$ cat src/rtl/io_port_bridge.sv
// Bridges the CPU OUTPORT/INPORT registers to external valid/ready streams.
// Tx words are queued in a small FIFO; Rx words are held one at a time until the CPU reads them.
module io_port_bridge #(
    parameter int WIDTH = 32,
    parameter int DEPTH = 4
) (
    input  logic                     Clock,
    input  logic                     Reset,
    input  logic                     OUTPORTin,
    input  logic [WIDTH-1:0]         OUTPORT_data_out,
    output logic                     tx_valid,
    output logic [WIDTH-1:0]         tx_data,
    input  logic                     tx_ready,
    output logic [$clog2(DEPTH):0]   tx_count,
    output logic                     tx_overflow,
    input  logic                     rx_valid,
    input  logic [WIDTH-1:0]         rx_data,
    output logic                     rx_ready,
    output logic [WIDTH-1:0]         INPORT_data_in,
    output logic                     rx_full,
    input  logic                     INPORTout
);

    localparam int PW = $clog2(DEPTH);
    localparam int CW = PW + 1;

    typedef enum logic {
        RX_EMPTY = 1'b0,
        RX_FULL  = 1'b1
    } rx_state_t;

    logic [WIDTH-1:0] mem [DEPTH];
    logic [PW-1:0]    wr_ptr;
    logic [PW-1:0]    rd_ptr;
    logic             capture_pending;
    logic             push;
    logic             pop;
    logic             full;
    logic             push_ok;
    rx_state_t        rx_state;

    assign tx_valid = (tx_count != '0);
    assign full     = (tx_count == CW'(DEPTH));
    assign pop      = tx_valid && tx_ready;
    assign push     = capture_pending;
    // A full FIFO still takes a word when the head leaves in the same cycle.
    assign push_ok  = push && (!full || pop);
    assign tx_data  = mem[rd_ptr];

    // OUTPORT only holds the new word one cycle after its load strobe.
    always_ff @(posedge Clock) begin
        if (!Reset) begin
            capture_pending <= 1'b0;
        end else begin
            capture_pending <= OUTPORTin;
        end
    end

    always_ff @(posedge Clock) begin
        if (Reset && push_ok) begin
            mem[wr_ptr] <= OUTPORT_data_out;
        end
    end

    always_ff @(posedge Clock) begin
        if (!Reset) begin
            wr_ptr      <= '0;
            rd_ptr      <= '0;
            tx_count    <= '0;
            tx_overflow <= 1'b0;
        end else begin
            if (push_ok) begin
                wr_ptr <= wr_ptr + 1'b1;
            end
            if (pop) begin
                rd_ptr <= rd_ptr + 1'b1;
            end
            case ({push_ok, pop})
                2'b10:   tx_count <= tx_count + 1'b1;
                2'b01:   tx_count <= tx_count - 1'b1;
                default: tx_count <= tx_count;
            endcase
            if (push && full && !pop) begin
                tx_overflow <= 1'b1;
            end
        end
    end

    // Release and accept never share a cycle, so accepted words are at least two cycles apart.
    always_ff @(posedge Clock) begin
        if (!Reset) begin
            rx_state       <= RX_EMPTY;
            rx_full        <= 1'b0;
            INPORT_data_in <= '0;
        end else begin
            case (rx_state)
                RX_EMPTY: begin
                    if (rx_valid) begin
                        INPORT_data_in <= rx_data;
                        rx_full        <= 1'b1;
                        rx_state       <= RX_FULL;
                    end
                end
                RX_FULL: begin
                    if (INPORTout) begin
                        rx_full  <= 1'b0;
                        rx_state <= RX_EMPTY;
                    end
                end
            endcase
        end
    end

    assign rx_ready = Reset && (rx_state == RX_EMPTY);

endmodule

$ cat config.mk
export PLATFORM = asap7
export DESIGN_NAME = io_port_bridge
export DESIGN_NICKNAME = d
export VERILOG_FILES = /design/src/rtl/io_port_bridge.sv
export SDC_FILE = /design/constraint.sdc
export NUM_CORES = 1
export LEC_CHECK = 0
export BUFFER_PORTS_ARGS = -buffer_cell BUFx2_ASAP7_75t_R
export CORE_ASPECT_RATIO = 1.75
export CORE_MARGIN = 1
export CORE_UTILIZATION = 45
export CORNER = BC
export CTS_CLUSTER_SIZE = 40
export DETAILED_ROUTE_END_ITERATION = 16
export PLACE_DENSITY = 0.68
export REMOVE_ABC_BUFFERS = 1
export SLEW_MARGIN = 0
export SYNTH_ARGS = -nofsm -noshare
export SYNTH_HDL_FRONTEND = slang
export SYNTH_SLANG_ARGS = --single-unit
$ cat constraint.sdc
# times in ps, capacitances in fF
create_clock -name Clock -period 230 [get_ports Clock]
set_clock_uncertainty 20 [all_clocks]
set_input_delay 23 -clock Clock [delete_from_list [all_inputs] [get_ports Clock]]
set_output_delay 23 -clock Clock [all_outputs]
set_load 1 [all_outputs]
# --- After elaboration in Yosys (flattened, before gate mapping) ---
# Memories as Yosys holds them, arrays and structs flattened. A register that Yosys moved wholly into a read port is not among the register bits.
# Index checks and enable logic that the tools add are counted.
word_totals:
  word_cells: 43
  mem_bits_rw: 128
  output_inout_bits: 71
  ff_bits: 43
  n_memories: 1
  in_bits: 70
memory_table:
  columns: ["name", "words", "width", "read_ports", "rd_ports_with_merged_regs", "wr", "line", "text"]
  rows:
  - ["mem", 4, 32, 1, 1, 1, "32", "logic [WIDTH-1:0] mem [DEPTH];"]
op_classes:
  reduce_logical: 13
  bitwise: 1
  eq_ne: 5
  muxes: 11
  addsub: 4
ops:
  columns: ["operator", "n"]
  rows:
  - ["$logic_and A1 B1 Y1", 6]
  - ["$mux W1", 6]
  - ["$pmux W3 S2", 1]
  - ["$add A2 B1 Y2 const B", 2]
  - ["$mux W2", 2]
  - ["$ne A2 B2 Y1 const B", 2]
  - ["$pmux W1 S2", 2]
  - ["$reduce_and A2 Y1", 2]
  - ["$add A3 B1 Y3 const B", 1]
  - ["$eq A3 B3 Y1 const B", 1]
  - ["$reduce_bool A3 Y1", 1]
  - ["$sub A3 B1 Y3 const B", 1]
  - ["$eq A2 B1 Y1 const B", 1]
  - ["$eq A2 B2 Y1 const B", 1]
  - ["$logic_not A1 Y1", 2]
  - ["$reduce_bool A2 Y1", 1]
  - ["$logic_or A1 B1 Y1", 1]
  - ["$not A1 Y1", 1]

# --- Longest topological paths before layout ---
# Gate-level depths: netlist (run 1).
depth:
  word_depth: 7
  ltp_mapped: 7
  depth_no_buf: 4

# --- Worst setup path before layout (run 1) ---
# No wires, ideal clock.
synth_path:
  path_type: "reg2reg"
  startpoint: "reg tx_count[2]"
  endpoint: "mem mem[2][10]"
  slack_ps: 36.0
  t_arrival_ps: 159.0
  required_ps: 195.0
  period_less_slack_ps: 194.0
  path_buffers: 3
  setup_time_ps: 15.0
  path_stages_with_launch: 8
  path_cell_list: "DFFHQNx1 BUFx4f OR2x2 OA211x2 BUFx6f NAND2x2 BUFx6f AO21x2"
synth_between:
  elab_chain_len: 7
  elab_cells_between_ends: 9
  cone_classes: "eq/ne: 1; mux: 2; reduce/logical: 6"
synth_lines:
  columns: ["element", "line", "text"]
  rows:
  - ["from (decl)", "14", "output logic [$clog2(DEPTH):0] tx_count,"]
  - ["from (signal assigned)", "79", "2'b10: tx_count <= tx_count + 1'b1;"]
  - ["from (signal assigned)", "80", "2'b01: tx_count <= tx_count - 1'b1;"]
  - ["from (signal assigned)", "81", "default: tx_count <= tx_count;"]
  - ["$eq A3 B3 Y1 / $reduce_bool A3 Y1 (equally long branches)", "43, 42", null]
  - ["$logic_not A1 Y1 / $logic_and A1 B1 Y1 (equally long branches)", "47, 44", null]
  - ["$logic_or A1 B1 Y1 (*)", "47", "assign push_ok = push && (!full || pop);"]
  - ["$logic_and A1 B1 Y1 (*)", "47", null]
  - ["$logic_and A1 B1 Y1 (*)", "60", "if (Reset && push_ok) begin"]
  - ["$mux W1 (*)", "60", null]
  - ["$mux W1 (implied by the code) (*)", "61", "mem[wr_ptr] <= OUTPORT_data_out;"]
  - ["to (decl)", "32", null]
# Mark *: on every way between the ends. The rest lies on a longest branch, timed or not.

==> results of run 1 <==
## layout by cell type (no fill, tap or decap), drive strengths merged
cell type and instances:
NAND2 104, OAI21 2, OA31 1, AND3 71, OR3 3, OA211 69
INV 146, XNOR2 1, XOR2 2, AND4 34, DFFHQN 173, OA21 39
BUF 512, OR2 1, AO21 163, NOR2 36, OR4 2, AND2 7
## worst max-delay path by stage
stage,endpoint,slack [ps],from,depth (start not counted)
global route,tx_data[10],-44,register,5
finish,tx_data[19],-35,register,4
floorplan,tx_data[0],-213,register,2
global placement,tx_data[3],25,register,5
detailed placement,tx_data[30],24,register,5
CTS,tx_data[4],-33,register,5
## per-layer routing
| layer | global-route usage | routed length [microns] |
|---|---|---|
| M4 | 0.0334 | 242 |
| M5 | 0.0331 | 75 |
| M6 | 0 | 0 |
| M2 | 0.201 | 983 |
| M3 | 0.228 | 1480 |
| M7 | 0 | 0 |
## synth_stat cells
cell / number / area [sq um]
BUFx6f: 20 / 2.92
AND3x1: 71 / 6.21
NOR2x1: 36 / 3.15
OR4x2: 1 / 0.117
OAI21x1: 2 / 0.233
INVx2: 1 / 0.0583
OR3x1: 3 / 0.262
OA21x2: 39 / 3.98
AND2x2: 6 / 0.525
OA31x2: 1 / 0.219
AND2x4: 1 / 0.146
NAND2x2: 2 / 0.292
BUFx2: 48 / 3.50
AO21x2: 60 / 6.12
AND4x1: 34 / 3.47
OR2x2: 1 / 0.0875
XNOR2x2: 1 / 0.160
DFFHQNx1: 173 / 50.4
AO21x1: 103 / 9.01
XOR2x2: 2 / 0.321
INVx1: 140 / 6.12
OR4x1: 1 / 0.102
OA211x2: 69 / 8.05
BUFx3: 8 / 0.700
BUFx4f: 1 / 0.117
NAND2x1: 102 / 8.92
## power by group
group | internal (W) | switching [W]
Sequential | 0.00142 | 0.000116
Combinational | 0.000610 | 0.000353
Clock | 0.000690 | 0.000440
Total | 0.00272 | 0.000909
## cell type report
| cell class | instances | area (sq um) |
|---|---|---|
| tap | 156 | 4.55 |
| multi-input combinational | 535 | 51.5 |
| clock inverter | 5 | 0.394 |
| sequential | 173 | 50.5 |
| clock buffer | 27 | 5.60 |
| fill | 1346 | 97.5 |
| timing repair buffer | 485 | 37.4 |
| inverter | 141 | 6.18 |
## metrics by stage
stage | cell area [sq um] | cells | setup slack, ps | hold slack, ps
after floorplan | 108 | 849 | -213 | 2.46
after global placement | 126 | 1179 | 24.7 | 16.9
after detailed placement | 126 | 1179 | 24.0 | 16.9
after CTS | 151 | 1460 | -33.3 | -21.2
after global routing | 156 | 1522 | -44.1 | 0.0160
final | 156 | 1522 | -34.5 | 1.97
## flip-flops by register name, indices dropped and copies added (netlist names), named ones only
name             flops
INPORT_data_in      32
capture_pending      1
mem                128
rd_ptr               2
rx_full              1
rx_state             1
tx_count             3
tx_overflow          1
wr_ptr               2
## critical path, cell delays in order (launching register included)
cell,delay (ps)
DFFHQNx3,61
BUFx12f,21
OA211x2,33
AO21x1,17
BUFx3,13
## logic make-up after synthesis
family                    synth area share
AOI/OAI and AO/OA                    0.240
xor gates and xnor gates           0.00418
buffers and inverters                0.116
DFF                                  0.438
and+or+nand+nor                      0.202
## timing repair
action	CTS	global route
endpoints found under the setup margin	32	33
gates cloned	2	0
hold buffers	245	60
hold endpoints to repair	171	98
pin swaps	0	3
resized for setup	22	6
setup buffers	2	2
==> run metrics, run 1 <==
status finished with violations; failing checks setup timing; R2R Setup Slk 16 ps; proportion of layout cells with a drive suffix above 1 0.516; TritonRoute pass-1 iters 4; die span in x 14.1 microns; worst setup margin -34.5 ps; Clock Pin Slew Worst Setup and Hold Paths 13 ps; Peak VDD IR 8240 uV; Tightest Hold Check Type input pin to register; Relative slew margins 0.704; Yosys reg bits 173; initial DRC count 152; Tightest Pin Transition 94.7 ps; Num CTS Buffers 17; CORE AREA 254 sq um; Site Rows 78; max-slew violations 0; CTS Root Cell BUFx4; Min-Delay Endpoint mem[3][22]$_DFFE_PP_; Final Hold Fails 0; H-tree depth 4; nets 1423; Reg-to-Reg End mem[1][22]$_DFFE_PP_; Die ar. 327 sq um; Final HPWL DP 1.62 mm; Area Overhead vs Synth 35.5%; WP data required 187 ps; fmax 3.78 GHz; worst reg2reg path startpoint tx_count[1]$_SDFFE_PN0P_; Finished Core Util 0.616; setup violators final 32; total power draw 0.00363 W; hold depth 6; sequential share of the synthesized area 0.438; Ys Warns 1; Post-Syn Instances 926; R2R cell count 6; max_cap viols 0; Detail Route Antenna Nets 0; CP Launch Type register; overall global routing resource usage 0.102; RSZ-0062 raised after global routing yes; # port buffers 140; hold_sp OUTPORT_data_out[22]; CTS Sinks 173; vias in the first global route 9153; CP Class register to output port; # IOs 141; n_diodes 0; minimum clock period 265 ps; Vias per Instance 6.27; syn_area_per_cell 0.124 sq um; grt total ovfl 0; Routed WL per cell 1.83 microns; final wirelength 2.78 mm; worst-path fanout max 32; period utilization 1.15; Max Root-Sink Buffers 2; Die Ht 23.2 microns; largest net degree at the start of global routing 47; crit end category output port; DRC viols 0; Initial Utilization 0.454; first-pass GRT wire length 4.30 mm; GP Congestion 0.553; worst skew pair latency 63 ps; Vias 9543; setup_tns -971 ps; static leakage 99.7 nW; Crit path arrival time 222 ps; PwrDens 23300 nW/um^2; Synth cell types 26; CTS tree built; Mapped Area 115 sq um
(Power assumes the default switching activity.)
==> inputs of run 2 (changes only) <==
--- a/config.mk
+++ b/config.mk
@@ -6,7 +6,7 @@
 export NUM_CORES = 1
 export LEC_CHECK = 0
 export BUFFER_PORTS_ARGS = -buffer_cell BUFx2_ASAP7_75t_R
-export CORE_ASPECT_RATIO = 1.75
+export CORE_ASPECT_RATIO = 0.6
 export CORE_MARGIN = 1
 export CORE_UTILIZATION = 45
 export CORNER = BC
@@ -14,6 +14,7 @@
 export DETAILED_ROUTE_END_ITERATION = 16
 export PLACE_DENSITY = 0.68
 export REMOVE_ABC_BUFFERS = 1
+export SETUP_SLACK_MARGIN = 5.0
 export SLEW_MARGIN = 0
 export SYNTH_ARGS = -nofsm -noshare
 export SYNTH_HDL_FRONTEND = slang
==> run 2 against run 1 <==
Cell area is 0.21% lower. Maximum frequency shrank 0.12%. The flow still finishes with violations (setup timing). Via count grew 2.8%. Non-clock buffer count up 6. Combinational power is 2% higher. Power rose by 0.61%. Die area fell by 0.12%.
==> run metrics, run 2 (synthesis gave the netlist of run 1 again) <==
period utilization 1.15 (about the same); worst-path fanout max 8 (was 32); # IOs 141 (unchanged); max-slew violations 0 (unchanged); CP Launch Type register (unchanged); Relative slew margins 0.740 (was 0.704); Min Hold Slack 2.99 ps (was 1.97 ps); CTS Root Cell BUFx4 (unchanged); overall global routing resource usage 0.102 (about the same); proportion of layout cells with a drive suffix above 1 0.520 (was 0.516); Site Rows 45 (was 78); final wirelength 2.85 mm (was 2.78 mm); CTS Sinks 173 (unchanged); GP Congestion 0.542 (was 0.553); Num CTS Buffers 17 (unchanged); setup violators final 32 (unchanged); Peak VDD IR 7460 uV (was 8240 uV); Die ar. 326 sq um (was 327 sq um); DRC viols 0 (unchanged); Max stage delay on crit path 55 ps (was 61 ps); largest net degree at the start of global routing 44 (was 47); CTS tree built (unchanged); M4 WL 279 microns (was 242 microns); PwrDens 23400 nW/um^2 (was 23300 nW/um^2); worst skew pair latency 62 ps (was 63 ps); grt total ovfl 0 (unchanged); Clock Pin Slew Worst Setup and Hold Paths 12 ps (was 13 ps); Vias per Instance 6.71 (was 6.27); Die Ht 14.4 microns (was 23.2 microns); initial DRC count 211 (was 152); R2R Setup Slk 27 ps (was 16 ps); nets 1429 (was 1423); Initial Utilization 0.460 (was 0.454); n_diodes 0 (unchanged); Max Root-Sink Buffers 2 (unchanged); CORE AREA 251 sq um (was 254 sq um); hold_sp OUTPORT_data_out[26] (was OUTPORT_data_out[22]); die span in x 22.7 microns (was 14.1 microns); slowest CP cell DFFHQNx3 (unchanged); M2 WL 1.17 mm (was 983 microns); status finished with violations (unchanged); Tightest Pin Transition 83.3 ps (was 94.7 ps); Min-Delay Endpoint mem[3][26]$_DFFE_PP_ (was mem[3][22]$_DFFE_PP_); critical-path cell list BUFx6f > BUFx12f > NAND2x1 > OA211x2 > AO21x1 > BUFx3 (was BUFx12f > OA211x2 > AO21x1 > BUFx3); most common cell after layout, fill and taps aside BUFx2 (unchanged); Vias 9810 (was 9543); placed cell count 1113 (was 1179); minimum clock period 265 ps (about the same); WP data required 187 ps (about the same); RSZ-0062 raised after global routing yes (unchanged); M3 wire length 1.30 mm (was 1.48 mm); failing checks setup timing (unchanged); Largest regs mem: 128 flops, INPORT_data_in: 32 flops, tx_count: 3 flops (unchanged); Final Hold Fails 0 (unchanged); max reg flops 128 (unchanged); hold depth 6 (unchanged); TritonRoute pass-1 iters 4 (unchanged); Tightest Hold Check Type input pin to register (unchanged); max_cap viols 0 (unchanged); R2R cell count 6 (unchanged); # port buffers 140 (unchanged); worst reg2reg path startpoint tx_count[0]$_SDFFE_PN0P_ (was tx_count[1]$_SDFFE_PN0P_); H-tree depth 4 (unchanged); fmax 3.78 GHz (about the same); crit end category output port (unchanged); Reg-to-Reg End mem[1][20]$_DFFE_PP_ (was mem[1][22]$_DFFE_PP_); CP Class register to output port (unchanged); first-pass GRT wire length 4.32 mm (was 4.30 mm); Final HPWL DP 1.59 mm (was 1.62 mm); Area Overhead vs Synth 35.2% (was 35.5%); worst setup margin -34.8 ps (was -34.5 ps); Biggest register mem (unchanged); Crit path arrival time 222 ps (about the same); Routed WL per cell 1.95 microns (was 1.83 microns); static leakage 103 nW (was 99.7 nW); Detail Route Antenna Nets 0 (unchanged); commonest cells after routing, fill and taps aside BUFx2 (418), DFFHQNx1 (172), INVx1 (140), AO21x1 (103), NAND2x1 (96) (was BUFx2 (435), DFFHQNx1 (171), INVx1 (140), AO21x1 (103), NAND2x1 (100)); non-filler instance count after layout 1461 (was 1522); vias in the first global route 8727 (was 9153)
==> run 2: cell types whose count changed in the layout (fill, tap and decap cells not counted), sizes merged <==
cell / before / now
INV: 146 / 141
BUF: 512 / 522
==> run 2: worst max path at each step <==
stage                                       to  cells after the start  slack, ps
final                              tx_data[19]                      6        -35
after global routing               tx_data[19]                      6        -42
after detailed placement  mem[1][16]$_DFFE_PP_                      6         27
after CTS                          tx_data[19]                      6        -32
after floorplan                     tx_data[0]                      2       -213
after global placement     mem[1][1]$_DFFE_PP_                      6         28
==> run 2: stage by stage <==
| step | TNS (ps) | util | cell area, sq um | power [W] | worst slack [ps] |
|---|---|---|---|---|---|
| floorplan | -14190 | - | 108 | 0.00217 | -213 |
| finish | -993 | 0.622 | 156 | 0.00365 | -34.8 |
| global placement | 0 | 0.497 | 124 | 0.00235 | 28.3 |
| global route | -1236 | 0.622 | 156 | 0.00375 | -42.0 |
| CTS | -974 | 0.600 | 150 | 0.00362 | -32.2 |
| detailed placement | 0 | 0.497 | 124 | 0.00235 | 27.0 |
==> run 2: what timing repair did <==
item | CTS | global route
pin swaps | 3 | 7
endpoints found under the hold margin | 170 | 110
resized for setup | 58 | 3
setup buffers | 5 | 1
setup endpoints to repair | 33 | 33
hold buffers | 233 | 69
cloned | 9 | 0
==> run 2: worst max-delay path: cells and delay by family, from the launching register on <==
| kind | cells | cell delay, ps |
|---|---|---|
| simple gates | 1 | 7 |
| compound gates | 2 | 42 |
| flops | 1 | 55 |
| buf+inv | 3 | 49 |
==> run 2: layout make-up <==
class / instances / area [sq um]
fill: 1355 / 94.9
clock buffer: 31 / 5.95
inverter: 141 / 6.18
tap: 90 / 2.62
timing repair buffer: 491 / 38.8
multi-input combinational: 535 / 51.7
sequential: 173 / 50.5
==> run 2: per-layer routing <==
metal,GRT usage,part of all wire,vias to the layer above
M4,0.0390,0.098,110
M3,0.187,0.46,529
M5,0.0276,0.035,0
M7,0,0,-
M2,0.249,0.41,5245
M6,0,0,0
M1,-,-,3926
==> run 2: where the power goes <==
group,leakage [nW],switching [W],internal (W)
clock network,5.54,0.000430,0.000702
logic,69.3,0.000359,0.000625
registers,27.9,0.000116,0.00142
total,103,0.000905,0.00275
==> inputs of run 3 (changes only) <==
--- a/config.mk
+++ b/config.mk
@@ -13,6 +13,7 @@
 export CTS_CLUSTER_SIZE = 40
 export DETAILED_ROUTE_END_ITERATION = 16
 export PLACE_DENSITY = 0.68
+export RECOVER_POWER = 50
 export REMOVE_ABC_BUFFERS = 1
 export SETUP_SLACK_MARGIN = 5.0
 export SLEW_MARGIN = 0
==> run 3 against run 2 <==
The flow still finishes with violations (setup timing). Flip-flop and latch count unchanged. Register-to-register slack got worse by 29 ps. Maximum frequency about the same. Critical path type unchanged. Clock-buffer cell count did not move. Global-route usage unchanged. Routed wire length is 0.11% lower.
==> run metrics, run 3 (synthesis gave the netlist of run 1 again) <==
status finished with violations (unchanged); failing checks setup timing (unchanged); max-slew violations 0 (unchanged); fmax 3.78 GHz (about the same); grt total ovfl 0 (unchanged); Finished Core Util 0.620 (was 0.622); worst reg2reg path startpoint rx_state$_SDFF_PN0_ (was tx_count[0]$_SDFFE_PN0P_); CORE AREA 251 sq um (unchanged); PwrDens 23500 nW/um^2 (was 23400 nW/um^2); Site Rows 45 (unchanged); Final Hold Fails 0 (unchanged); largest net degree at the start of global routing 44 (unchanged); R2R Setup Slk -2 ps (was 27 ps); Max Root-Sink Buffers 2 (unchanged); overall global routing resource usage 0.102 (unchanged); max reg flops 128 (unchanged); Final HPWL DP 1.59 mm (unchanged); hold_sp OUTPORT_data_out[26] (unchanged); R2R cell count 5 (was 6); initial DRC count 217 (was 211); max_cap viols 0 (unchanged); GP Congestion 0.542 (unchanged); # port buffers 140 (unchanged); # IOs 141 (unchanged); total power draw 0.00365 W (about the same); n_diodes 0 (unchanged); RSZ-0062 raised after global routing yes (unchanged); WP data required 187 ps (about the same); nets 1429 (unchanged); CP Class register to output port (unchanged); Min-Delay Endpoint mem[3][26]$_DFFE_PP_ (unchanged); hold depth 6 (unchanged); Crit path arrival time 222 ps (about the same); Tightest Hold Check Type input pin to register (unchanged); CTS Root Cell BUFx4 (unchanged); non-filler instance count after layout 1461 (unchanged); Num CTS Buffers 17 (unchanged); DRC viols 0 (unchanged); Routed WL per cell 1.95 microns (about the same); CP Launch Type register (unchanged); commonest cells after routing, fill and taps aside BUFx2 (428), DFFHQNx1 (172), INVx1 (140), AO21x1 (103), NAND2x1 (97) (was BUFx2 (418), DFFHQNx1 (172), INVx1 (140), AO21x1 (103), NAND2x1 (96)); die span in x 22.7 microns (unchanged); Clock Pin Slew Worst Setup and Hold Paths 13 ps (was 12 ps); Peak VDD IR 7700 uV (was 7460 uV); Reg-to-Reg End INPORT_data_in[21]$_SDFFE_PN0P_ (was mem[1][20]$_DFFE_PP_); worst-path fanout max 8 (unchanged); setup violators final 36 (was 32); proportion of layout cells with a drive suffix above 1 0.519 (was 0.520); most common cell after layout, fill and taps aside BUFx2 (unchanged); CTS Sinks 173 (unchanged); TritonRoute pass-1 iters 4 (unchanged); placed cell count 1113 (unchanged); Largest regs mem: 128 flops, INPORT_data_in: 32 flops, tx_count: 3 flops (unchanged); minimum clock period 265 ps (about the same); CTS tree built (unchanged); Die Ht 14.4 microns (unchanged); Biggest register mem (unchanged); Initial Utilization 0.460 (unchanged); Vias 9815 (was 9810); static leakage 102 nW (was 103 nW); Relative slew margins 0.642 (was 0.740); Vias per Instance 6.72 (was 6.71); worst setup margin -34.9 ps (was -34.8 ps); period utilization 1.15 (about the same); final wirelength 2.85 mm (about the same); Tightest Pin Transition 115 ps (was 83.3 ps); first-pass GRT wire length 4.32 mm (unchanged); Area Overhead vs Synth 34.9% (was 35.2%); Die ar. 326 sq um (unchanged); H-tree depth 4 (unchanged); crit end category output port (unchanged); worst skew pair latency 62 ps (about the same); vias in the first global route 8727 (unchanged); Detail Route Antenna Nets 0 (unchanged)
## run 3: changes by cell type in the layout (fill, tap and decap cells not counted)
| cell | delta |
|---|---|
| BUFx6f | -2 |
| NAND2x1 | +1 |
| BUFx3 | -8 |
| NAND2x2 | -1 |
| BUFx2 | +10 |
## run 3: final cells by class
type / count / area, sq um
Tap cell: 90 / 2.62
Inverter: 141 / 6.18
Fill cell: 1361 / 95.2
Multi-Input combinational cell: 535 / 51.7
Sequential cell: 173 / 50.5
Timing Repair Buffer: 491 / 38.5
Clock buffer: 31 / 5.95
## run 3: worst max-delay path, stage by stage (launching register included)
cell	delay, ps
DFFHQNx3	55
BUFx6f	21
BUFx12f	15
NAND2x1	7
OA211x2	26
AO21x1	17
BUFx3	13
## run 3: repair_timing
action,CTS,global route
pin swaps,3,7
resized for setup,58,3
hold endpoints to repair,170,110
hold buffers,233,69
endpoints found under the setup margin,33,33
setup buffers,5,1
gates cloned,9,0
## run 3: how the worst max path moves through the flow
stage          startpoint              endpoint  cells past startpoint  slack [ps]
3_5_place_dp     tx_ready  mem[1][16]$_DFFE_PP_                      6          27
4_1_cts          register           tx_data[19]                      6         -32
3_3_place_gp     tx_ready   mem[1][1]$_DFFE_PP_                      6          28
5_1_grt          register           tx_data[19]                      6         -42
2_1_floorplan    register            tx_data[0]                      2        -213
6_report         register           tx_data[19]                      6         -35
## run 3: layer usage
layer | up-vias | global-route usage | routed length (microns)
M7 | - | 0 | 0
M6 | 0 | 0 | 0
M5 | 0 | 0.0276 | 101
M4 | 112 | 0.0390 | 287
M3 | 548 | 0.187 | 1290
M2 | 5229 | 0.249 | 1160
M1 | 3926 | - | -
## run 3: power by group
part           leakage [nW]  switching, W  internal [W]
Combinational          68.8      0.000358      0.000623
Sequential             27.9      0.000116       0.00142
Clock                  5.54      0.000430      0.000702
## run 3: per-stage QoR
stage          setup slack (ps)  TNS, ps  instance area (sq um)  hold WS (ps)
2_1_floorplan              -213   -14190                    108          2.46
3_3_place_gp               28.3        0                    124          16.8
3_5_place_dp               27.0        0                    124          17.1
4_1_cts                   -32.2     -974                    150         -20.6
5_1_grt                   -42.0    -1277                    155         0.288
6_report                  -34.9     -994                    155          3.00
